This design was run with modified .lib files in place of the original ASAP7 PDK's. Gate delays, capacitances and power were changed (see the excerpt below), so these are not the results of the original ASAP7. The PDK's .lef, .gds and wire RC files are unchanged.

$ cat src/rtl/errchk_pkg.sv
// errchk_pkg: shared FSM encoding, default widths and id-width helper for the error-check scheduler.
package errchk_pkg;
  typedef enum logic [1:0] {
    ST_IDLE  = 2'd0,
    ST_ISSUE = 2'd1,
    ST_RESP  = 2'd2
  } state_t;
  localparam int DEF_NUM_REQ = 2;
  localparam int DEF_DATA_W  = 4;
  // rsp_id is never narrower than one bit, even for a single requester
  function automatic int id_w(input int n);
    return n > 1 ? $clog2(n) : 1;
  endfunction
endpackage

$ cat src/rtl/error_check_scheduler_if.sv
// error_check_scheduler_if: requester-side and response-side handshakes of the error-check scheduler.
interface error_check_scheduler_if #(
  parameter int NUM_REQ = errchk_pkg::DEF_NUM_REQ,
  parameter int DATA_W  = errchk_pkg::DEF_DATA_W
);
  localparam int ID_W = errchk_pkg::id_w(NUM_REQ);
  logic [NUM_REQ-1:0]        req_valid;
  logic [NUM_REQ*DATA_W-1:0] req_data;
  logic [NUM_REQ-1:0]        req_ready;
  logic                      rsp_valid;
  logic                      rsp_ready;
  logic [ID_W-1:0]           rsp_id;
  logic [DATA_W-1:0]         rsp_answer;
  logic                      rsp_err;
  modport master (
    output req_valid, req_data, rsp_ready,
    input  req_ready, rsp_valid, rsp_id, rsp_answer, rsp_err
  );
  modport slave (
    input  req_valid, req_data, rsp_ready,
    output req_ready, rsp_valid, rsp_id, rsp_answer, rsp_err
  );
endinterface

$ cat src/rtl/errchk_rr_arbiter.sv
// errchk_rr_arbiter: combinational round-robin pick, scanning ptr+1, ptr+2, ... modulo NUM_REQ.
module errchk_rr_arbiter #(
  parameter int NUM_REQ = 2,
  parameter int ID_W    = 1
) (
  input  logic [NUM_REQ-1:0] req,
  input  logic [ID_W-1:0]    ptr,
  output logic [NUM_REQ-1:0] grant,
  output logic [ID_W-1:0]    idx,
  output logic               any
);
  logic [ID_W-1:0] j;
  // farthest offset first, so the nearest valid requester after ptr overrides
  always_comb begin
    grant = '0;
    idx   = '0;
    any   = 1'b0;
    j     = '0;
    for (int k = NUM_REQ; k >= 1; k--) begin
      j = ID_W'((int'(ptr) + k) % NUM_REQ);
      if (req[j]) begin
        grant    = '0;
        grant[j] = 1'b1;
        idx      = j;
        any      = 1'b1;
      end
    end
  end
endmodule

$ cat src/rtl/error_check_scheduler.sv
// error_check_scheduler: round-robin sharing of one combinational checker, registered question/answer path.
// Optional saturating error counter enabled by defining ERRCHK_ERR_COUNT_EN.
module error_check_scheduler
  import errchk_pkg::*;
#(
  parameter int NUM_REQ = DEF_NUM_REQ,
  parameter int DATA_W  = DEF_DATA_W
`ifdef ERRCHK_ERR_COUNT_EN
  , parameter int CNT_W = 8
`endif
) (
  input  logic                       clk,
  input  logic                       rst_n,
  error_check_scheduler_if.slave     bus,
  output logic [DATA_W-1:0]          chk_question,
  input  logic [DATA_W-1:0]          chk_answer,
  output logic                       busy
`ifdef ERRCHK_ERR_COUNT_EN
  , output logic [CNT_W-1:0]         err_count,
  input  logic                       err_clr
`endif
);
  localparam int ID_W = id_w(NUM_REQ);
  state_t             state, state_nx;
  logic [ID_W-1:0]    rr_ptr, gnt_idx;
  logic [NUM_REQ-1:0] gnt;
  logic               gnt_any, accept, rsp_hs;

  errchk_rr_arbiter #(.NUM_REQ(NUM_REQ), .ID_W(ID_W)) u_arb (
    .req   (bus.req_valid),
    .ptr   (rr_ptr),
    .grant (gnt),
    .idx   (gnt_idx),
    .any   (gnt_any)
  );

  assign accept = state == ST_IDLE && gnt_any;
  assign rsp_hs = state == ST_RESP && bus.rsp_valid && bus.rsp_ready;

  always_ff @(posedge clk or negedge rst_n)
    if (!rst_n) state <= ST_IDLE;
    else        state <= state_nx;

  always_comb
    state_nx = state == ST_IDLE  ? (gnt_any ? ST_ISSUE : ST_IDLE) :
               state == ST_ISSUE ? ST_RESP :
               state == ST_RESP  ? (bus.rsp_ready ? ST_IDLE : ST_RESP) : ST_IDLE;

  // grant is masked while reset is held so no requester sees a spurious accept
  always_comb begin
    busy          = state != ST_IDLE;
    bus.req_ready = (state == ST_IDLE && rst_n) ? gnt : '0;
  end

  always_ff @(posedge clk or negedge rst_n)
    if (!rst_n) begin
      chk_question   <= '0;
      rr_ptr         <= ID_W'(NUM_REQ - 1);
      bus.rsp_id     <= '0;
      bus.rsp_answer <= '0;
      bus.rsp_err    <= 1'b0;
      bus.rsp_valid  <= 1'b0;
    end else begin
      if (accept) begin
        chk_question <= bus.req_data[gnt_idx*DATA_W +: DATA_W];
        bus.rsp_id   <= gnt_idx;
        rr_ptr       <= gnt_idx;
      end
      if (state == ST_ISSUE) begin
        bus.rsp_answer <= chk_answer;
        bus.rsp_err    <= |chk_answer;
        bus.rsp_valid  <= 1'b1;
      end
      if (rsp_hs) bus.rsp_valid <= 1'b0;
    end

`ifdef ERRCHK_ERR_COUNT_EN
  always_ff @(posedge clk or negedge rst_n)
    if (!rst_n)                                            err_count <= '0;
    else if (err_clr)                                      err_count <= '0;
    else if (rsp_hs && bus.rsp_err && err_count != '1)     err_count <= err_count + 1'b1;
`endif
endmodule

$ cat src/flat_wrapper.sv
// flat-port wrapper written by rule: the top's interface ports become plain ports
module error_check_scheduler_flat import errchk_pkg::*;
#(
  parameter int NUM_REQ = DEF_NUM_REQ,
  parameter int DATA_W  = DEF_DATA_W

)
  (clk, rst_n, chk_question, chk_answer, busy, bus_req_valid, bus_req_data, bus_rsp_ready, bus_req_ready, bus_rsp_valid, bus_rsp_id, bus_rsp_answer, bus_rsp_err);
  error_check_scheduler_if #(.NUM_REQ(NUM_REQ), .DATA_W(DATA_W)) bus_i ();
  input  logic clk;
  input  logic rst_n;
  output logic [DATA_W-1:0] chk_question;
  input  logic [DATA_W-1:0] chk_answer;
  output logic busy;
  input wire logic [$bits(bus_i.req_valid)-1:0] bus_req_valid;
  input wire logic [$bits(bus_i.req_data)-1:0] bus_req_data;
  input wire logic [$bits(bus_i.rsp_ready)-1:0] bus_rsp_ready;
  output wire logic [$bits(bus_i.req_ready)-1:0] bus_req_ready;
  output wire logic [$bits(bus_i.rsp_valid)-1:0] bus_rsp_valid;
  output wire logic [$bits(bus_i.rsp_id)-1:0] bus_rsp_id;
  output wire logic [$bits(bus_i.rsp_answer)-1:0] bus_rsp_answer;
  output wire logic [$bits(bus_i.rsp_err)-1:0] bus_rsp_err;
  assign bus_i.req_valid = bus_req_valid;
  assign bus_i.req_data = bus_req_data;
  assign bus_i.rsp_ready = bus_rsp_ready;
  assign bus_req_ready = bus_i.req_ready;
  assign bus_rsp_valid = bus_i.rsp_valid;
  assign bus_rsp_id = bus_i.rsp_id;
  assign bus_rsp_answer = bus_i.rsp_answer;
  assign bus_rsp_err = bus_i.rsp_err;
  error_check_scheduler #(.NUM_REQ(NUM_REQ), .DATA_W(DATA_W)) u_core (.clk(clk), .rst_n(rst_n), .bus(bus_i), .chk_question(chk_question), .chk_answer(chk_answer), .busy(busy));
endmodule
$ cat config.mk
export PLATFORM = asap7
export DESIGN_NAME = error_check_scheduler_flat
export DESIGN_NICKNAME = d
export VERILOG_FILES = /design/src/rtl/errchk_pkg.sv /design/src/rtl/error_check_scheduler_if.sv /design/src/rtl/errchk_rr_arbiter.sv /design/src/rtl/error_check_scheduler.sv /design/src/flat_wrapper.sv
export SDC_FILE = /design/constraint.sdc
export NUM_CORES = 1
export LEC_CHECK = 0
export BUFFER_PORTS_ARGS = -buffer_cell BUFx4_ASAP7_75t_R
export CAP_MARGIN = 10
export CORE_AREA = 1 1 6 6.2
export CORNER = TC
export DETAILED_ROUTE_END_ITERATION = 8
export DIE_AREA = 0 0 7 7.2
export PLACE_DENSITY = 0.71
export SYNTH_ARGS = -nofsm -noshare
export SYNTH_HDL_FRONTEND = slang
export SYNTH_HIERARCHICAL = 1
export SYNTH_MINIMUM_KEEP_SIZE = 0
export SYNTH_SLANG_ARGS = --single-unit
export TC_NLDM_LIB_FILES = /design/modified/asap7sc7p5t_AO_RVT_TT_nldm_211120.lib /design/modified/asap7sc7p5t_INVBUF_RVT_TT_nldm_220122.lib /design/modified/asap7sc7p5t_OA_RVT_TT_nldm_211120.lib /design/modified/asap7sc7p5t_SIMPLE_RVT_TT_nldm_211120.lib /design/modified/asap7sc7p5t_SEQ_RVT_TT_nldm_220123.lib
export TNS_END_PERCENT = 10
$ cat constraint.sdc
# times in ps, capacitances in fF
create_clock -name clk -period 255 [get_ports clk]
set_input_delay 12.75 -clock clk [delete_from_list [all_inputs] [get_ports clk]]
set_output_delay 12.75 -clock clk [all_outputs]
set_load 1 [all_outputs]
$ cat asap7_excerpts/config.mk
# From asap7/config.mk (excerpt)
# The design's config.mk overrides what is set with ?=.
export DONT_USE_CELLS          = *x1p*_ASAP7* *xp*_ASAP7*
export DONT_USE_CELLS          += SDF* ICG*
export IO_PLACER_H             ?= M4
export IO_PLACER_V             ?= M5
export PLACE_DENSITY ?= 0.60
export MIN_ROUTING_LAYER       ?= M2
export MIN_CLK_ROUTING_LAYER   ?= M4
export MAX_ROUTING_LAYER       ?= M7
$ cat asap7_excerpts/tech.lef
# From asap7/lef/asap7_tech_1x_201209.lef (excerpt)
LAYER M1
  TYPE ROUTING ;
  DIRECTION VERTICAL ;
  PITCH 0.036 ;
  WIDTH 0.018 ;
END M1
LAYER M2
  TYPE ROUTING ;
  DIRECTION HORIZONTAL ;
  WIDTH 0.018 ;
  PITCH 0.045 0.036 ;
END M2
LAYER M3
  TYPE ROUTING ;
  DIRECTION VERTICAL ;
  PITCH 0.036 ;
  WIDTH 0.018 ;
END M3
LAYER M4
  TYPE ROUTING ;
  DIRECTION HORIZONTAL ;
  PITCH 0.048 ;
  WIDTH 0.024 ;
END M4
LAYER M5
  TYPE ROUTING ;
  DIRECTION VERTICAL ;
  PITCH 0.048 ;
  WIDTH 0.024 ;
END M5
LAYER M6
  TYPE ROUTING ;
  DIRECTION HORIZONTAL ;
  PITCH 0.064 ;
  WIDTH 0.032 ;
END M6
LAYER M7
  TYPE ROUTING ;
  DIRECTION VERTICAL ;
  PITCH 0.064 ;
  WIDTH 0.032 ;
  TYPE ROUTING ;
  DIRECTION VERTICAL ;
END M7
# From asap7/lef/asap7sc7p5t_28_R_1x_220121a.lef (excerpt)
SITE asap7sc7p5t
  CLASS CORE ;
  SIZE 0.054 BY 0.270 ;
END asap7sc7p5t
$ cat asap7_excerpts/setRC.tcl
# From asap7/setRC.tcl (excerpt)
# Resistance in kohm and capacitance in fF, per um of wire. Final timing uses extracted values instead.
set_layer_rc -layer M2 -resistance 4.62311E-02 -capacitance 1.84542E-01
set_layer_rc -layer M3 -resistance 3.63251E-02 -capacitance 1.53955E-01
set_layer_rc -layer M4 -resistance 2.03083E-02 -capacitance 1.89434E-01
set_layer_rc -layer M5 -resistance 1.93005E-02 -capacitance 1.71593E-01
set_layer_rc -layer M6 -resistance 1.18619E-02 -capacitance 1.76146E-01
set_layer_rc -layer M7 -resistance 1.25311E-02 -capacitance 1.47030E-01
set_wire_rc -signal -resistance 3.23151E-02 -capacitance 1.73323E-01
set_wire_rc -clock -resistance 5.13971E-02 -capacitance 1.44549E-01
$ cat asap7_excerpts/modified/cells.lib
/* Modified .lib (not the original ASAP7 values) */
/* Excerpt of the modified library that the flow read. It holds, for a selection of cell families,
   the type with the most total area after synthesis of run 1. Some cells of the worst setup path
   after synthesis of run 1 are included. Delay tables are given for some arcs of that path, cut to
   the rows and columns near its slews and loads. The other tables are samples, cut to their first
   index points. All files have the units and conditions of the first. Other cells, attributes and
   tables are omitted. */
/* /design/modified/asap7sc7p5t_AO_RVT_TT_nldm_211120.lib (modified) */
library (asap7sc7p5t_AO_RVT_TT_nldm_211120) {
  delay_model : table_lookup;
  capacitive_load_unit (1,ff);
  leakage_power_unit : "1pW";
  time_unit : "1ps";
  voltage_unit : "1V";
  nom_voltage : 0.7;
  lu_table_template (delay_template_7x7_x1) {
    variable_1 : input_net_transition;
    variable_2 : total_output_net_capacitance;
  }
  power_lut_template (power_template_7x7_x1) {
    variable_1 : input_transition_time;
    variable_2 : total_output_net_capacitance;
  }
  cell (AOI21x1_ASAP7_75t_R) {
    area : 0.11664;
    leakage_power () {
      value : 260.266;
    }
    pin (Y) {
      direction : output;
      function : "(!A1 * !B) + (!A2 * !B)";
      timing () {
        related_pin : "A1";
        timing_sense : negative_unate;
        timing_type : combinational;
        cell_rise (delay_template_7x7_x1) {
          index_1 ("5, 10, 20");
          index_2 ("0.36, 0.72, 1.44");
          values ( \
            "6.90815, 8.20006, 10.6824", \
            "7.96261, 9.24227, 11.7395", \
            "9.53593, 11.0764, 13.8515" \
          );
        }
      }
      internal_power () {
        related_pin : "B";
        when : "(!A1 * !A2)";
        rise_power (power_template_7x7_x1) {
          index_1 ("5, 10");
          index_2 ("0.36, 0.72");
          values ( \
            "0.134438, 0.13653", \
            "0.131393, 0.133995" \
          );
        }
      }
    }
    pin (A1) {
      direction : input;
      capacitance : 1.09027;
    }
    pin (A2) {
      direction : input;
      capacitance : 0.944023;
    }
    pin (B) {
      direction : input;
      capacitance : 1.11168;
    }
  }
}
/* /design/modified/asap7sc7p5t_INVBUF_RVT_TT_nldm_220122.lib (modified) */
library (asap7sc7p5t_INVBUF_RVT_TT_nldm_211120) {
  lu_table_template (delay_template_7x7_x1) {
    variable_1 : input_net_transition;
    variable_2 : total_output_net_capacitance;
  }
  power_lut_template (power_template_7x7_x1) {
    variable_1 : input_transition_time;
    variable_2 : total_output_net_capacitance;
  }
  cell (BUFx2_ASAP7_75t_R) {
    area : 0.0729;
    leakage_power () {
      value : 196.453;
    }
    pin (Y) {
      direction : output;
      function : "A";
      timing () {
        related_pin : "A";
        timing_sense : positive_unate;
        timing_type : combinational;
        cell_rise (delay_template_7x7_x1) {
          index_1 ("5, 10");
          index_2 ("1.44, 2.88, 5.76");
          values ( \
            "11.9974, 14.3463, 18.579", \
            "13.2567, 15.5563, 19.8666" \
          );
        }
      }
    }
    pin (A) {
      direction : input;
      capacitance : 0.603735;
    }
  }
  cell (INVx1_ASAP7_75t_R) {
    area : 0.04374;
    leakage_power () {
      value : 136.082;
    }
    pin (Y) {
      direction : output;
      function : "!A";
      timing () {
        related_pin : "A";
        timing_sense : negative_unate;
        timing_type : combinational;
        cell_fall (delay_template_7x7_x1) {
          index_1 ("40, 80");
          index_2 ("2.88, 5.76");
          values ( \
            "24.3374, 34.6985", \
            "32.8646, 46.6711" \
          );
        }
      }
      internal_power () {
        related_pin : "A";
        rise_power (power_template_7x7_x1) {
          index_1 ("5, 10, 20");
          index_2 ("0.72, 1.44, 2.88");
          values ( \
            "0.12036, 0.123509, 0.125637", \
            "0.115075, 0.118046, 0.118955", \
            "0.113221, 0.115099, 0.118833" \
          );
        }
      }
    }
    pin (A) {
      direction : input;
      capacitance : 0.768711;
    }
  }
}
/* /design/modified/asap7sc7p5t_OA_RVT_TT_nldm_211120.lib (modified) */
library (asap7sc7p5t_OA_RVT_TT_nldm_211120) {
  lu_table_template (delay_template_7x7_x1) {
    variable_1 : input_net_transition;
    variable_2 : total_output_net_capacitance;
  }
  cell (OA211x2_ASAP7_75t_R) {
    area : 0.11664;
    leakage_power () {
      value : 351.75;
    }
    pin (Y) {
      direction : output;
      function : "(A1 * B * C) + (A2 * B * C)";
    }
    pin (A1) {
      direction : input;
      capacitance : 0.707733;
    }
    pin (A2) {
      direction : input;
      capacitance : 0.749517;
    }
    pin (B) {
      direction : input;
      capacitance : 0.571027;
    }
    pin (C) {
      direction : input;
      capacitance : 0.586458;
    }
  }
  cell (OA21x2_ASAP7_75t_R) {
    area : 0.10206;
    pin (Y) {
      direction : output;
      function : "(A1 * B) + (A2 * B)";
      timing () {
        related_pin : "A1";
        timing_sense : positive_unate;
        timing_type : combinational;
        cell_rise (delay_template_7x7_x1) {
          index_1 ("40, 80, 160");
          index_2 ("1.44, 2.88");
          values ( \
            "36.7622, 41.0886", \
            "45.7374, 50.1801", \
            "57.9297, 62.6021" \
          );
        }
      }
    }
    pin (A1) {
      direction : input;
      capacitance : 0.804292;
    }
    pin (A2) {
      direction : input;
      capacitance : 0.848092;
    }
    pin (B) {
      direction : input;
      capacitance : 0.830348;
    }
  }
}
/* /design/modified/asap7sc7p5t_SIMPLE_RVT_TT_nldm_211120.lib (modified) */
library (asap7sc7p5t_SIMPLE_RVT_TT_nldm_211120) {
  lu_table_template (delay_template_7x7_x1) {
    variable_1 : input_net_transition;
    variable_2 : total_output_net_capacitance;
  }
  cell (AND3x1_ASAP7_75t_R) {
    area : 0.08748;
    leakage_power () {
      value : 184.391;
    }
    pin (Y) {
      direction : output;
      function : "(A * B * C)";
      timing () {
        related_pin : "A";
        timing_sense : positive_unate;
        timing_type : combinational;
        cell_rise (delay_template_7x7_x1) {
          index_1 ("5, 10, 20");
          index_2 ("0.72, 1.44");
          values ( \
            "19.4938, 22.8602", \
            "20.6471, 24.0555", \
            "23.1979, 26.5084" \
          );
        }
      }
    }
    pin (A) {
      direction : input;
      capacitance : 0.589755;
    }
    pin (B) {
      direction : input;
      capacitance : 0.553015;
    }
    pin (C) {
      direction : input;
      capacitance : 0.55229;
    }
  }
  cell (NAND2x1_ASAP7_75t_R) {
    area : 0.08748;
    leakage_power () {
      value : 166.961;
    }
    pin (Y) {
      direction : output;
      function : "(!A) + (!B)";
      timing () {
        related_pin : "B";
        timing_sense : negative_unate;
        timing_type : combinational;
        cell_rise (delay_template_7x7_x1) {
          index_1 ("40, 80");
          index_2 ("2.88, 5.76, 11.52");
          values ( \
            "28.093, 39.3072, 60.7257", \
            "38.2448, 52.5296, 74.6256" \
          );
        }
      }
    }
    pin (A) {
      direction : input;
      capacitance : 1.27734;
    }
    pin (B) {
      direction : input;
      capacitance : 1.27753;
    }
  }
  cell (OR2x6_ASAP7_75t_R) {
    area : 0.17496;
    leakage_power () {
      value : 947.365;
    }
    pin (Y) {
      direction : output;
      function : "(A) + (B)";
      timing () {
        related_pin : "A";
        timing_sense : positive_unate;
        timing_type : combinational;
        cell_rise (delay_template_7x7_x1) {
          index_1 ("5, 10");
          index_2 ("2.88, 5.76, 11.52");
          values ( \
            "13.4478, 15.3289, 18.5116", \
            "14.6032, 16.4809, 19.658" \
          );
        }
      }
    }
    pin (A) {
      direction : input;
      capacitance : 1.28112;
    }
    pin (B) {
      direction : input;
      capacitance : 1.26368;
    }
  }
  cell (TIEHIx1_ASAP7_75t_R) {
    area : 0.04374;
    leakage_power () {
      value : 2.03425;
    }
    pin (H) {
      direction : output;
      function : "1";
    }
  }
}
/* /design/modified/asap7sc7p5t_SEQ_RVT_TT_nldm_220123.lib (modified) */
library (asap7sc7p5t_SEQ_RVT_TT_nldm_220123) {
  lu_table_template (delay_template_7x7) {
    variable_1 : input_net_transition;
    variable_2 : total_output_net_capacitance;
  }
  power_lut_template (passive_power_template_7x1) {
    variable_1 : input_transition_time;
  }
  cell (DFFASRHQNx1_ASAP7_75t_R) {
    area : 0.37908;
    leakage_power () {
      value : 499.2;
    }
    pin (QN) {
      direction : output;
      function : "IQN";
      timing () {
        related_pin : "CLK";
        timing_sense : non_unate;
        timing_type : rising_edge;
        cell_rise (delay_template_7x7) {
          index_1 ("5, 10");
          index_2 ("2.88, 5.76");
          values ( \
            "68.9017, 83.8552", \
            "70.7342, 85.6887" \
          );
        }
      }
    }
    pin (CLK) {
      direction : input;
      capacitance : 0.634172;
      internal_power () {
        when : "(!D * !RESETN * !SETN * !QN)";
        rise_power (passive_power_template_7x1) {
          index_1 ("5, 10");
          values ( \
            "0.168219, 0.166388" \
          );
        }
      }
    }
    pin (D) {
      direction : input;
      capacitance : 0.7695;
    }
    pin (RESETN) {
      direction : input;
      capacitance : 1.01351;
    }
    pin (SETN) {
      direction : input;
      capacitance : 1.47885;
    }
    ff (IQN,IQNN) {
      clear : "!SETN";
      clocked_on : "CLK";
      next_state : "!D";
      preset : "!RESETN";
    }
  }
}
The following results are with the modified .lib, not the original.
**Word level (Yosys, flattened, before mapping)**

Index checks and enable logic that the tools add are counted.

- Add/subtract/negate cells: 2
- Order comparisons: 4
- Equality and inequality tests: 2
- Shift-type cells: 1
- Mux-type cells: 22
- Reductions and logical operators: 10

Operator list:

| kind | count |
|---|---|
| 2-bit 2-to-1 mux | 7 |
| 1-bit 2-to-1 mux | 13 |
| 8-bit by 4-bit indexed part select with 4-bit output | 1 |
| 1-bit logical AND | 6 |
| 1-bit by 2-bit less-than comparator with 1-bit output (second input constant) | 2 |
| 2-bit nonzero test | 2 |
| 4-bit OR reduction | 1 |
| 1-bit adder (second input constant) | 2 |
| 1-bit demux with 1-bit select | 2 |
| 2-bit by 1-bit == test with 1-bit output (second input constant) | 1 |
| 2-bit == test (second input constant) | 1 |
| 1-bit >= comparator (second input constant) | 2 |
| 2-bit zero test | 1 |

- Register bits: 14
- Input port bits: 17
- Output and inout port bits: 14
- Logic and storage cells: 48

**Depth between registers and ports, before layout**

Gate-level depths: netlist of run 1.

- Depth in word-level cells: 8
- Mapped depth: 6
- Gate-level depth less buffers: 6

**Modules after synthesis**

The synthesis of run 1 kept the hierarchy.

By module, submodules not included:

| module | instances | cells an instance | area an instance (µm²) |
|---|---|---|---|
| error_check_scheduler | 1 | 71 | 10.089 |
| errchk_rr_arbiter | 1 | 5 | 0.437 |

**Least setup slack after synthesis of run 1**

No wires, ideal clock.

- Path kind: reg-to-reg
- Start: register u_core.state[0]
- End: register u_core/bus.rsp_err (netlist name)
- Library setup time: 22.3 ps
- Arrival time: 193.6 ps
- Data required time: 232.7 ps
- Path slack: 39.2 ps
- Stages on the path, launching flop included: 4
- Buffers on the path: 0
- Cell sequence: DFFASRHQNx1 > INVx1 > NAND2x1 > OA21x2

- Cells in the longest elaborated chain, start to end: 1

Ends and longest elaborated chain:

| what | RTL line | RTL |
|---|---|---|
| start: declaration | error_check_scheduler.sv:24 | `state_t state, state_nx;` |
| start signal: assignment | error_check_scheduler.sv:42 | `else state <= state_nx;` |
| 2-bit by 1-bit == test with 1-bit output | error_check_scheduler.sv:69 | `if (state == ST_ISSUE) begin` |

No other way between the ends.
A chain may end at the register's enable or synchronous reset.

**Final worst setup path of run 1**

- Start: register u_core.rr_ptr
- End: output port bus_req_ready[1]

- Cells in the longest elaborated chain, start to end: 8
- Elaborated cells between the ends (all ways): 19

Ends and longest elaborated chain:

| what | RTL line | RTL |
|---|---|---|
| start: declaration | error_check_scheduler.sv:25 | `logic [ID_W-1:0] rr_ptr, gnt_idx;` |
| start signal: assignment | error_check_scheduler.sv:58 | `rr_ptr <= ID_W'(NUM_REQ - 1);` |
| start signal: assignment | error_check_scheduler.sv:67 | `rr_ptr <= gnt_idx;` |
| 1-bit adder | errchk_rr_arbiter.sv:20 | `j = ID_W'((int'(ptr) + k) % NUM_REQ);` |
| 1-bit by 2-bit less-than comparator with 1-bit output (not written as such) / 1-bit >= comparator (equally long branches) | errchk_rr_arbiter.sv:23 | `grant[j] = 1'b1;` |
| 1-bit logical AND (not written as such) | errchk_rr_arbiter.sv:23 |  |
| 1-bit 2-to-1 mux (not written as such) | errchk_rr_arbiter.sv:23 |  |
| 1-bit demux with 1-bit select | errchk_rr_arbiter.sv:23 |  |
| 2-bit 2-to-1 mux | errchk_rr_arbiter.sv:21 | `if (req[j]) begin` |
| 2-bit 2-to-1 mux (*) | errchk_rr_arbiter.sv:21 |  |
| 2-bit 2-to-1 mux (*) | error_check_scheduler.sv:52 | `bus.req_ready = (state == ST_IDLE && rst_n) ? gnt : '0;` |
| end: declaration | flat_wrapper.sv:18 | `output wire logic [$bits(bus_i.req_ready)-1:0] bus_req_ready;` |

Mark *: on every way between the ends. The rest lies on a longest branch, timed or not. The select of a mux whose other input is x is not followed.

**Use of the excerpt's cells after synthesis of run 1**

Cells by type:

| library cell | count | area of all instances (µm²) |
|---|---|---|
| DFFASRHQNx1 | 14 | 5.307 |
| INVx1 | 18 | 0.787 |
| AOI21x1 | 6 | 0.700 |
| NAND2x1 | 7 | 0.612 |
| OA211x2 | 4 | 0.467 |
| AND3x1 | 4 | 0.350 |
| OA21x2 | 2 | 0.204 |
| OR2x6 | 1 | 0.175 |
| BUFx2 | 2 | 0.146 |
| TIEHIx1 | 1 | 0.044 |
| types not in the excerpt (11) | 17 | 1.735 |
| all cells | 76 | 10.527 |

**Slew, load and delay along the worst setup path after synthesis of run 1**

No wires, ideal clock.

- Path kind: reg-to-reg
- Clock arrival at the launching flip-flop: 0.0 ps

Arcs:

| library cell | pins | edge in and out | input transition (ps) | load capacitance (fF) | cell delay (ps) | output arrival (ps) |
|---|---|---|---|---|---|---|
| DFFASRHQNx1 | CLK -> QN | rise -> rise | 0.0 | 5.44 | 80.4 | 80.4 |
| INVx1 | A -> Y | rise -> fall | 64.2 | 5.54 | 41.0 | 121.4 |
| NAND2x1 | B -> Y | fall -> rise | 48.9 | 4.31 | 36.3 | 157.6 |
| OA21x2 | A1 -> Y | rise -> rise | 45.4 | 0.77 | 36.0 | 193.6 |

- Arrival time: 193.6 ps
- Data required time: 232.7 ps
- Path slack: 39.2 ps

The following results are with the modified .lib, not the original.
==> results of run 1 <==
## routing by layer
layer / vias to the layer above / track usage / share of wire
M6: 0 / 0 / 0
M3: 55 / 0.0951 / 0.49
M4: 24 / 0.0172 / 0.071
M5: 0 / 0.0362 / 0.081
M2: 427 / 0.114 / 0.36
M1: 322 / - / -
M7: - / 0 / 0
## cells in the mapped netlist
master and count:
OA21x2 2, OR2x2 1, INVx2 1, AOI21x1 6, TIEHIx1 1, OR4x1 1, BUFx2 2, AO21x1 5
OAI21x1 2, INVx8 1, OA211x2 4, DFFASRHQNx1 14, AND4x1 2, BUFx3 1, OR3x1 1, NAND2x2 1
OR2x6 1, OA22x2 1, NAND2x1 7, INVx1 18, AND3x1 4
## worst register-to-register path: stages (launching register included)
cell	delay, ps
DFFASRHQNx1	72
INVx1	20
AOI21x1	45
NAND2x1	17
OA211x2	47
AOI21x1	12
## cells by family (layout without fill, tap and decap cells)
logic type      Yosys count  in the layout  share of synthesized area
other cells               1             14                    0.00416
flops                    14             14                      0.504
simple gates             18             18                      0.168
compound gates           20             20                      0.208
buf+inv                  23             58                      0.116
## cell type report
class                      count  area [um2]
clock buffer                   3       0.219
fill                         135        8.56
inverter                      20       0.991
multi-input combinational     38        3.95
sequential                    14        5.31
tap                           36        1.05
tie                           14       0.612
timing repair buffer          35        3.46
## per-stage QoR
step / power [mW] / util
after floorplan: 0.208 / -
after detailed placement: 0.273 / 0.627
after CTS: 0.307 / 0.646
after global routing: 0.319 / 0.646
final: 0.304 / 0.646
after global placement: 0.270 / 0.627
## worst max-delay path by stage
stage                                  end             from  depth (start not counted)
finish                    bus_req_ready[1]    u_core/rr_ptr                          4
global route              bus_req_ready[1]    u_core/rr_ptr                          4
CTS                       bus_req_ready[1]    u_core/rr_ptr                          4
detailed placement  u_core/chk_question[2]    u_core/rr_ptr                          5
global placement    u_core/chk_question[1]    u_core/rr_ptr                          5
floorplan               u_core/bus.rsp_err  u_core/state[0]                          3
## sequential cells by signal, indices dropped and copies added (netlist names)
signal,flops
u_core/chk_question,4
u_core/rr_ptr,1
u_core/bus.rsp_valid,1
u_core/bus.rsp_id,1
u_core/bus.rsp_err,1
u_core/state,2
u_core/bus.rsp_answer,4
## where the power goes
| part | internal, mW | total (mW) | switching [mW] |
|---|---|---|---|
| clock | 0.0100 | 0.0340 | 0.0239 |
| combinational | 0.0797 | 0.180 | 0.100 |
| sequential | 0.0698 | 0.0905 | 0.0207 |
| total | 0.160 | 0.304 | 0.145 |
==> out/qor.csv, run 1 <==
stage,metric,value,unit
power_and_ir_drop,p_per_area,19500,mW/mm2
timing,final_hold_viol_count,0,
worst_setup_path,cpMaxStageDelayCell,DFFASRHQNx1,
logic_synthesis,synth_area,10.5,um2
routing,drtPass1Iterations,2,
clock_tree,cts_buffers,3,
worst_setup_path,critPathKind,flop to output port,
worst_setup_path,path_max_fanout,10,
logic_synthesis,yosysUniqueCellTypes,21,
cells_and_area,drive_gt1_frac,0.403,
floorplan,fp.coreArea,24.1,um2
clock_tree,cts_tree,done,
clock_tree,post_cts_resize_count,0,
power_and_ir_drop,vdd_drop_max,6.85,mV
routing,avgRoutedWirePerCell,1.23,um
global_routing,overflow,0,
worst_setup_path,cpLargestDelayFamily,flip-flops,
routing,m3_length,96,um
global_routing,grt.total_usage,0.0527,
clock_tree,clkTransAtPathRegs,20,ps
flow_run,cap_viol_max_count,0,
logic_synthesis,syn_inst,76,
place,post_dp_cell_area,15.1,um2
clock_tree,cts_max_level,1,
cells_and_area,instances_no_fill,160,
routing,wl_m2,70,um
worst_setup_path,cp-end-kind,output port,
place,preCtsSetupSlack,24.0,ps
cells_and_area,n_antenna_cell,0,
clock_tree,cts_max_path_buffers,2,
clock_tree,cts_num_sinks,14,
floorplan,fp.dieArea,50.4,um2
worst_setup_path,worstPathCellList,INVx1 -> AOI21x1 -> AND4x1 -> BUFx4,
global_routing,grt_max_degree,15,
routing,drc,0,
worst_hold_path,hold_path_class,input port to async pin,
routing,wl,197,um
floorplan,rows,18,
place,hpwlAfterDp,161,um
logic_synthesis,synth_top_area_cell,DFFASRHQNx1,
outcome,outcome,"complete, no violations",
power_and_ir_drop,leakagePower,19.6,nW
worst_setup_path,cp_num_buf_inv,2,
routing,vias_per_cell,5.18,
global_routing,grt_pass1_wl,331,um
logic_synthesis,seq_area_frac_synth,0.504,
cells_and_area,nets,143,
floorplan,die_h,7.20,um
timing,finalCritPeriodShare,0.932,
worst_setup_path,r2r-start,u_core/rr_ptr,
timing,slew_violations,0,
clock_tree,post-cts-setup-buffers,0,
worst_setup_path,worstPathRequired,242,ps
worst_setup_path,reg2reg_depth,5,
timing,clock.fmax,4210,MHz
cells_and_area,syn2layout_area_growth,48.1,%
routing,route.m4.wl,14,um
timing,tightest_slew,86.9,ps
timing,holdWs,1.60,ps
logic_synthesis,ys_ff_latch,14,
worst_setup_path,cp_data_arrival_time,225,ps
clock_tree,cts_hold_buf,3,
routing,first_iter_violations,15,
timing,setup_slack,17.4,ps
routing,postRouteAntennaNets,0,
floorplan,ios,31,
worst_setup_path,rr_endpoint,u_core/chk_question[1],
floorplan,die_w,7,um
place,portBuffers,30,
global_routing,grt_pass1_vias,736,
timing,max_slew_margin,0.728,
place,gp_congestion,0.474,
timing,setup_violations,0,
worst_setup_path,cp_slowest_stage_delay,72,ps
cells_and_area,final_common_cell,BUFx4,
logic_synthesis,synth_warnings,34,
logic_synthesis,avgSynthCellArea,0.139,um2
clock_tree,clkLatencyLatePin,31,ps
cells_and_area,layout_common_cells,"30 x BUFx4, 18 x INVx1, 14 x DFFASRHQNx1, 14 x TIEHIx1, 7 x NAND2x1",
place,dpl.cell_count,154,
clock_tree,cts-root-buf,BUFx2,
worst_setup_path,cp-start-kind,flop,
timing,post-route-min-period,238,ps
timing,fin_skew,2.61,ps
logic_synthesis,synth_top_cell_area_share,0.504,
floorplan,start_util,0.436,
timing,tns,0,ps
timing,rsz0062_at_grt,no,
worst_setup_path,r2r_setup_slack,23,ps
routing,num_vias,828,
cells_and_area,fin_area,15.6,um2
logic_synthesis,yosys-top-cells-area,"DFFASRHQNx1 50%, INVx1 7.5%, AOI21x1 6.6%, NAND2x1 5.8%, OA211x2 4.4%",
No activity file was read; power rests on OpenSTA's default activity.
==> run 2, diff against run 1 <==
--- a/config.mk
+++ b/config.mk
@@ -7,11 +7,13 @@
 export LEC_CHECK = 0
 export BUFFER_PORTS_ARGS = -buffer_cell BUFx4_ASAP7_75t_R
 export CAP_MARGIN = 10
-export CORE_AREA = 1 1 6 6.2
+export CELL_PAD_IN_SITES_DETAIL_PLACEMENT = 1
+export CELL_PAD_IN_SITES_GLOBAL_PLACEMENT = 2
+export CORE_AREA = 1 1 7.1 7.3
 export CORNER = TC
 export DETAILED_ROUTE_END_ITERATION = 8
-export DIE_AREA = 0 0 7 7.2
-export PLACE_DENSITY = 0.71
+export DIE_AREA = 0 0 8.1 8.3
+export PLACE_DENSITY_LB_ADDON = 0.1
 export SYNTH_ARGS = -nofsm -noshare
 export SYNTH_HDL_FRONTEND = slang
 export SYNTH_HIERARCHICAL = 1
The following results are with the modified .lib, not the original.
==> run 2 against run 1 <==
Compared with the run above: die area up 33%; worst hold slack better by 1.4 ps; design area grew 1.3%; first-iteration DRC count fell by 13%; clock-buffer cell count unchanged; via count shrank 5.0%; sequential share of layout area down 0.44 points; critical path type unchanged; largest power group unchanged; highest routed layer unchanged.
==> out/qor.csv, run 2 (same netlist as run 1, synthesis figures left out) <==
stage,metric,value,unit,change
outcome,outcome,"complete, no violations",,
place,post_dp_cell_area,15.4,um2,+1.3%
cells_and_area,nets,142,,-0.70%
clock_tree,clkTransAtPathRegs,21,ps,about the same
routing,drtPass1Iterations,2,,unchanged
global_routing,grt_pass1_vias,867,,+18%
worst_setup_path,worstPathRequired,242,ps,about the same
place,gp_congestion,0.482,,+1.7%
global_routing,grt.total_usage,0.0453,,-0.00743
cells_and_area,syn2layout_area_growth,50.0,%,
floorplan,fp.coreArea,37.6,um2,+56%
place,hpwlAfterDp,178,um,+10%
timing,clock.fmax,4190,MHz,-0.51%
power_and_ir_drop,p_per_area,19100,mW/mm2,-2.2%
cells_and_area,fin_area,15.8,um2,+1.3%
timing,finalCritPeriodShare,0.936,,+0.00479
power_and_ir_drop,leakagePower,19.5,nW,-0.84%
routing,vias_per_cell,4.66,,-10%
cells_and_area,layout_common_cells,"30 x BUFx4, 18 x INVx1, 14 x DFFASRHQNx1, 14 x TIEHIx1, 7 x NAND2x1",,
cells_and_area,instances_no_fill,169,,+5.6%
cells_and_area,final_common_cell,BUFx4,,
floorplan,die_h,8.30,um,+15%
cells_and_area,fillers,246,,+82%
routing,postRouteAntennaNets,0,,unchanged
clock_tree,cts-root-buf,BUFx2,,
routing,first_iter_violations,13,,-2
power_and_ir_drop,vdd_drop_max,4.05,mV,-41%
floorplan,fp.dieArea,67.2,um2,+33%
timing,fin_skew,2.36,ps,-0.251 ps
floorplan,ios,31,,unchanged
clock_tree,clkLatencyLatePin,30,ps,about the same
timing,tns,0,ps,unchanged
worst_setup_path,cp-start-kind,flop,,
worst_hold_path,hold_path_class,input port to async pin,,
worst_setup_path,cp_slowest_stage_delay,73,ps,about the same
cells_and_area,n_antenna_cell,0,,unchanged
timing,max_slew_margin,0.709,,-0.0192
global_routing,grt_pass1_wl,379,um,+15%
place,dpl.cell_count,163,,+5.8%
global_routing,overflow,0,,unchanged
routing,num_vias,787,,-5.0%
clock_tree,cts_buffers,3,,unchanged
flow_run,cap_viol_max_count,0,,unchanged
worst_setup_path,cp_data_arrival_time,226,ps,about the same
worst_setup_path,worstPathCellList,INVx1 -> AOI21x1 -> AND4x1 -> BUFx4,,
routing,drc,0,,unchanged
global_routing,grt_max_degree,15,,unchanged
routing,avgRoutedWirePerCell,1.31,um,+6.2%
timing,tightest_slew,93.0,ps,+6.13 ps
place,portBuffers,30,,unchanged
timing,post-route-min-period,239,ps,+1.22 ps
timing,setup_violations,0,,unchanged
worst_setup_path,critPathKind,flop to output port,,
clock_tree,post-cts-setup-buffers,0,,unchanged
floorplan,die_w,8.10,um,+16%
worst_setup_path,cp-end-kind,output port,,
clock_tree,cts_num_sinks,14,,unchanged
cells_and_area,regArea,5.31,um2,unchanged
floorplan,start_util,0.280,,-0.156
power_and_ir_drop,p_total,0.302,mW,-0.92%
cells_and_area,drive_gt1_frac,0.398,,-0.00485
routing,wl,221,um,+12%
clock_tree,post_cts_resize_count,0,,unchanged
cells_and_area,multiInputGateArea,3.95,um2,unchanged
timing,slew_violations,0,,unchanged
timing,final_hold_viol_count,0,,unchanged
clock_tree,cts_max_level,1,,unchanged
worst_setup_path,cpMaxStageDelayCell,DFFASRHQNx1,,
worst_setup_path,path_max_fanout,10,,unchanged
clock_tree,cts_max_path_buffers,2,,unchanged
floorplan,rows,23,,+5
cells_and_area,biggestRegsByFlops,"u_core/bus.rsp_answer: 4 flops, u_core/chk_question: 4 flops, u_core/state: 2 flops",,
timing,holdWs,3.01,ps,+1.41 ps
timing,rsz0062_at_grt,no,,
clock_tree,cts_tree,done,,
[run 2: cell types whose count changed in the layout (fill, tap and decap cells not counted)]
cell	previous run	this run
BUFx3	2	1
[run 2: worst max-delay path, delay by kind of cell, from the launching register on]
kind                   cells  cell delay (ps)
flip-flops                 1               73
AO/OA/AOI/OAI              1               46
AND/OR/NAND/NOR            1               39
buffers and inverters      2               37
[run 2: metrics by stage]
| step | setup slack (ps) | utilization |
|---|---|---|
| 2_1_floorplan | 39.2 | - |
| 3_3_place_gp | 22.7 | 0.409 |
| 3_5_place_dp | 20.3 | 0.409 |
| 4_1_cts | 13.7 | 0.420 |
| 5_1_grt | 7.50 | 0.420 |
| 6_report | 16.2 | 0.420 |
[run 2: routing by layer]
metal | up-vias | share of wire | wire, um | GRT usage
M1 | 320 | - | - | -
M2 | 401 | 0.38 | 84 | 0.0954
M3 | 44 | 0.44 | 97 | 0.0808
M4 | 22 | 0.086 | 19 | 0.0201
M5 | 0 | 0.090 | 20 | 0.0289
M6 | 0 | 0 | 0 | 0
M7 | - | 0 | 0 | 0
[run 2: final cells by class]
cell class              instances  share of cell area
clock buffers                   3              0.0139
multi-input cells              38               0.250
well taps                      46              0.0849
flip-flops and latches         14               0.336
inverters                      20              0.0628
repair buffers                 34               0.213
tie cells                      14              0.0388
[run 2: path summary, 6_finish.rpt]
path	depth (start not counted)	start	end	slack, ps
hold / removal	3	rst_n	u_core/bus.rsp_answer[1]	3
max in group asynchronous	3	rst_n	u_core/rr_ptr	210
setup / recovery	4	u_core/rr_ptr	bus_req_ready[1]	16
min in group clk	4	bus_rsp_ready	u_core/state[1]	8
setup reg to reg	5	u_core/rr_ptr	u_core/chk_question[2]	22
hold reg to reg	1	u_core/chk_question[3]	u_core/chk_question[3]	59
[run 2: report_power, final]
part | total (mW) | switching, mW | internal [mW]
registers | 0.0953 | 0.0255 | 0.0698
logic | 0.172 | 0.0945 | 0.0773
clock network | 0.0344 | 0.0244 | 0.0100
[run 2: repair_timing]
item                       in CTS  in global routing
hold buffers                    3                  0
hold endpoints to repair       15                  0
setup endpoints to repair       0                  0
==> run 3, diff against run 2 <==
--- a/config.mk
+++ b/config.mk
@@ -11,6 +11,7 @@
 export CELL_PAD_IN_SITES_GLOBAL_PLACEMENT = 2
 export CORE_AREA = 1 1 7.1 7.3
 export CORNER = TC
+export CTS_BUF_LIST = BUFx4_ASAP7_75t_R BUFx8_ASAP7_75t_R BUFx16f_ASAP7_75t_R
 export DETAILED_ROUTE_END_ITERATION = 8
 export DIE_AREA = 0 0 8.1 8.3
 export PLACE_DENSITY_LB_ADDON = 0.1
The following results are with the modified .lib, not the original.
==> run 3 against run 2 <==
Compared with the run above: via count is 0.76% lower; worst setup slack lost 2.4 ps; global-route usage about the same; non-clock buffer count did not move; utilization is 0.23 points higher; total power up 2.8%; sequential share of layout area is 0.19 points lower; clock-buffer cell count stayed put; largest cell class unchanged; largest power group unchanged.
==> out/qor.csv, run 3 (same netlist as run 1, synthesis figures left out) <==
stage,metric,value,unit,change
clock_tree,cts_num_sinks,14,,unchanged
cells_and_area,n_antenna_cell,0,,unchanged
timing,setup_violations,0,,unchanged
worst_setup_path,critPathKind,flop to output port,,
power_and_ir_drop,leakagePower,19.7,nW,+1.1%
worst_setup_path,cp-end-kind,output port,,
global_routing,grt_max_degree,15,,unchanged
cells_and_area,layout_common_cells,"33 x BUFx4, 18 x INVx1, 14 x DFFASRHQNx1, 14 x TIEHIx1, 7 x NAND2x1",,
global_routing,grt-busiest-layer,M2,,
clock_tree,cts_max_path_buffers,2,,unchanged
floorplan,fp.coreArea,37.6,um2,unchanged
timing,tightest_slew,93.6,ps,+0.606 ps
clock_tree,clkTransAtPathRegs,14,ps,-7 ps
power_and_ir_drop,vdd_drop_max,4.35,mV,+7.5%
worst_setup_path,cp-start-kind,flop,,
timing,setup_slack,13.8,ps,-2.38 ps
timing,post-route-min-period,241,ps,+2.38 ps
global_routing,gr-usage-m4,0.0201,,unchanged
floorplan,ios,31,,unchanged
clock_tree,cts_max_level,1,,unchanged
power_and_ir_drop,p_total,0.310,mW,+2.8%
global_routing,grt_pass1_vias,872,,+0.58%
clock_tree,cts-root-buf,BUFx4,,
timing,fin_skew,1.73,ps,-0.627 ps
flow_run,cap_viol_max_count,0,,unchanged
worst_setup_path,cp_data_arrival_time,228,ps,+2 ps
floorplan,rows,23,,unchanged
routing,wl,224,um,+1.4%
floorplan,die_w,8.10,um,unchanged
outcome,outcome,"complete, no violations",,
power_and_ir_drop,p_per_area,19500,mW/mm2,+2.2%
clock_tree,cts_tree,done,,
clock_tree,post-cts-setup-buffers,0,,unchanged
clock_tree,clkLatencyLatePin,35,ps,+4 ps
cells_and_area,nets,142,,unchanged
cells_and_area,drive_gt1_frac,0.398,,unchanged
cells_and_area,syn2layout_area_growth,50.8,%,
clock_tree,cts_buffers,3,,unchanged
routing,vias_per_cell,4.62,,-0.76%
floorplan,start_util,0.280,,unchanged
place,gp_congestion,0.482,,unchanged
timing,rsz0062_at_grt,no,,
timing,final_hold_viol_count,0,,unchanged
timing,holdWs,2.81,ps,-0.201 ps
worst_hold_path,hold_path_class,input port to async pin,,
timing,slew_violations,0,,unchanged
timing,max_slew_margin,0.707,,-0.00189
timing,tns,0,ps,unchanged
timing,finalCritPeriodShare,0.946,,+0.00935
floorplan,fp.dieArea,67.2,um2,unchanged
place,preCtsSetupSlack,20.3,ps,unchanged
worst_setup_path,worstPathRequired,242,ps,about the same
global_routing,grt.total_usage,0.0452,,-0.000109
routing,drc,0,,unchanged
global_routing,use_m2,0.0959,,+0.000551
routing,first_iter_violations,15,,+2
routing,drtPass1Iterations,2,,unchanged
timing,clock.fmax,4150,MHz,-0.99%
global_routing,grt_pass1_wl,380,um,+0.26%
floorplan,die_h,8.30,um,unchanged
place,hpwlAfterDp,178,um,unchanged
routing,num_vias,781,,-0.76%
routing,postRouteAntennaNets,0,,unchanged
worst_setup_path,cpMaxStageDelayCell,DFFASRHQNx1,,
worst_setup_path,cp_slowest_stage_delay,70,ps,-3 ps
global_routing,overflow,0,,unchanged
cells_and_area,final_common_cell,BUFx4,,
global_routing,gr-usage-m3,0.0812,,+0.000484
place,portBuffers,30,,unchanged
worst_setup_path,path_max_fanout,10,,unchanged
cells_and_area,biggestRegsByFlops,"u_core/bus.rsp_answer: 4 flops, u_core/chk_question: 4 flops, u_core/state: 2 flops",,
routing,avgRoutedWirePerCell,1.33,um,+1.4%
worst_setup_path,worstPathCellList,INVx1 -> AOI21x1 -> AND4x1 -> BUFx4,,
[run 3: changes by cell type in the layout (fill, tap and decap cells not counted)]
cell   before  now
BUFx2       6    3
BUFx4      30   33
[run 3: report_power, final]
| group | total (mW) | switching, mW | internal [mW] | leakage (nW) |
|---|---|---|---|---|
| Clock | 0.0420 | 0.0246 | 0.0174 | 0.516 |
| Sequential | 0.0956 | 0.0254 | 0.0701 | 4.30 |
| Combinational | 0.172 | 0.0950 | 0.0773 | 14.9 |
| Total | 0.310 | 0.145 | 0.165 | 19.7 |
[run 3: final cells by class]
| type | instances | area [um2] |
|---|---|---|
| clock buffers | 3 | 0.306 |
| flip-flops and latches | 14 | 5.31 |
| repair buffers | 34 | 3.37 |
| fillers | 247 | 21.7 |
| inverters | 20 | 0.991 |
| well taps | 46 | 1.34 |
| tie cells | 14 | 0.612 |
| multi-input cells | 38 | 3.95 |
[run 3: worst max-delay path: cells and delay by family, from the launching register on]
| family | cells | cell delay (ps) |
|---|---|---|
| AO/OA/AOI/OAI | 1 | 46 |
| buffers and inverters | 2 | 37 |
| flip-flops | 1 | 70 |
| AND/OR/NAND/NOR | 1 | 39 |
[run 3: final timing paths]
path	start	end	cells past startpoint	slack (ps)
min reg2reg	u_core/chk_question[3]	u_core/chk_question[3]	1	59
max	u_core/rr_ptr	bus_req_ready[1]	4	14
min in group clk	bus_rsp_ready	u_core/state[1]	4	6
max reg2reg	u_core/rr_ptr	u_core/chk_question[2]	5	22
min	rst_n	u_core/bus.rsp_answer[3]	3	3
max in group asynchronous	rst_n	u_core/rr_ptr	3	214
[run 3: timing repair]
item | 4_1_cts | 5_1_grt
hold endpoints to repair | 15 | 0
hold buffers | 3 | 0
resized for setup | 0 | 0
[run 3: stage by stage]
stage	utilization	cells	area [um2]
floorplan	-	89	11.1
global placement	0.409	163	15.4
detailed placement	0.409	163	15.4
CTS	0.423	169	15.9
global route	0.423	169	15.9
finish	0.423	169	15.9
[run 3: metal layers]
metal / vias up / routed length (um)
M1: 320 / -
M2: 405 / 86
M3: 37 / 101
M4: 19 / 18
M5: 0 / 17
M6: 0 / 0
M7: - / 0
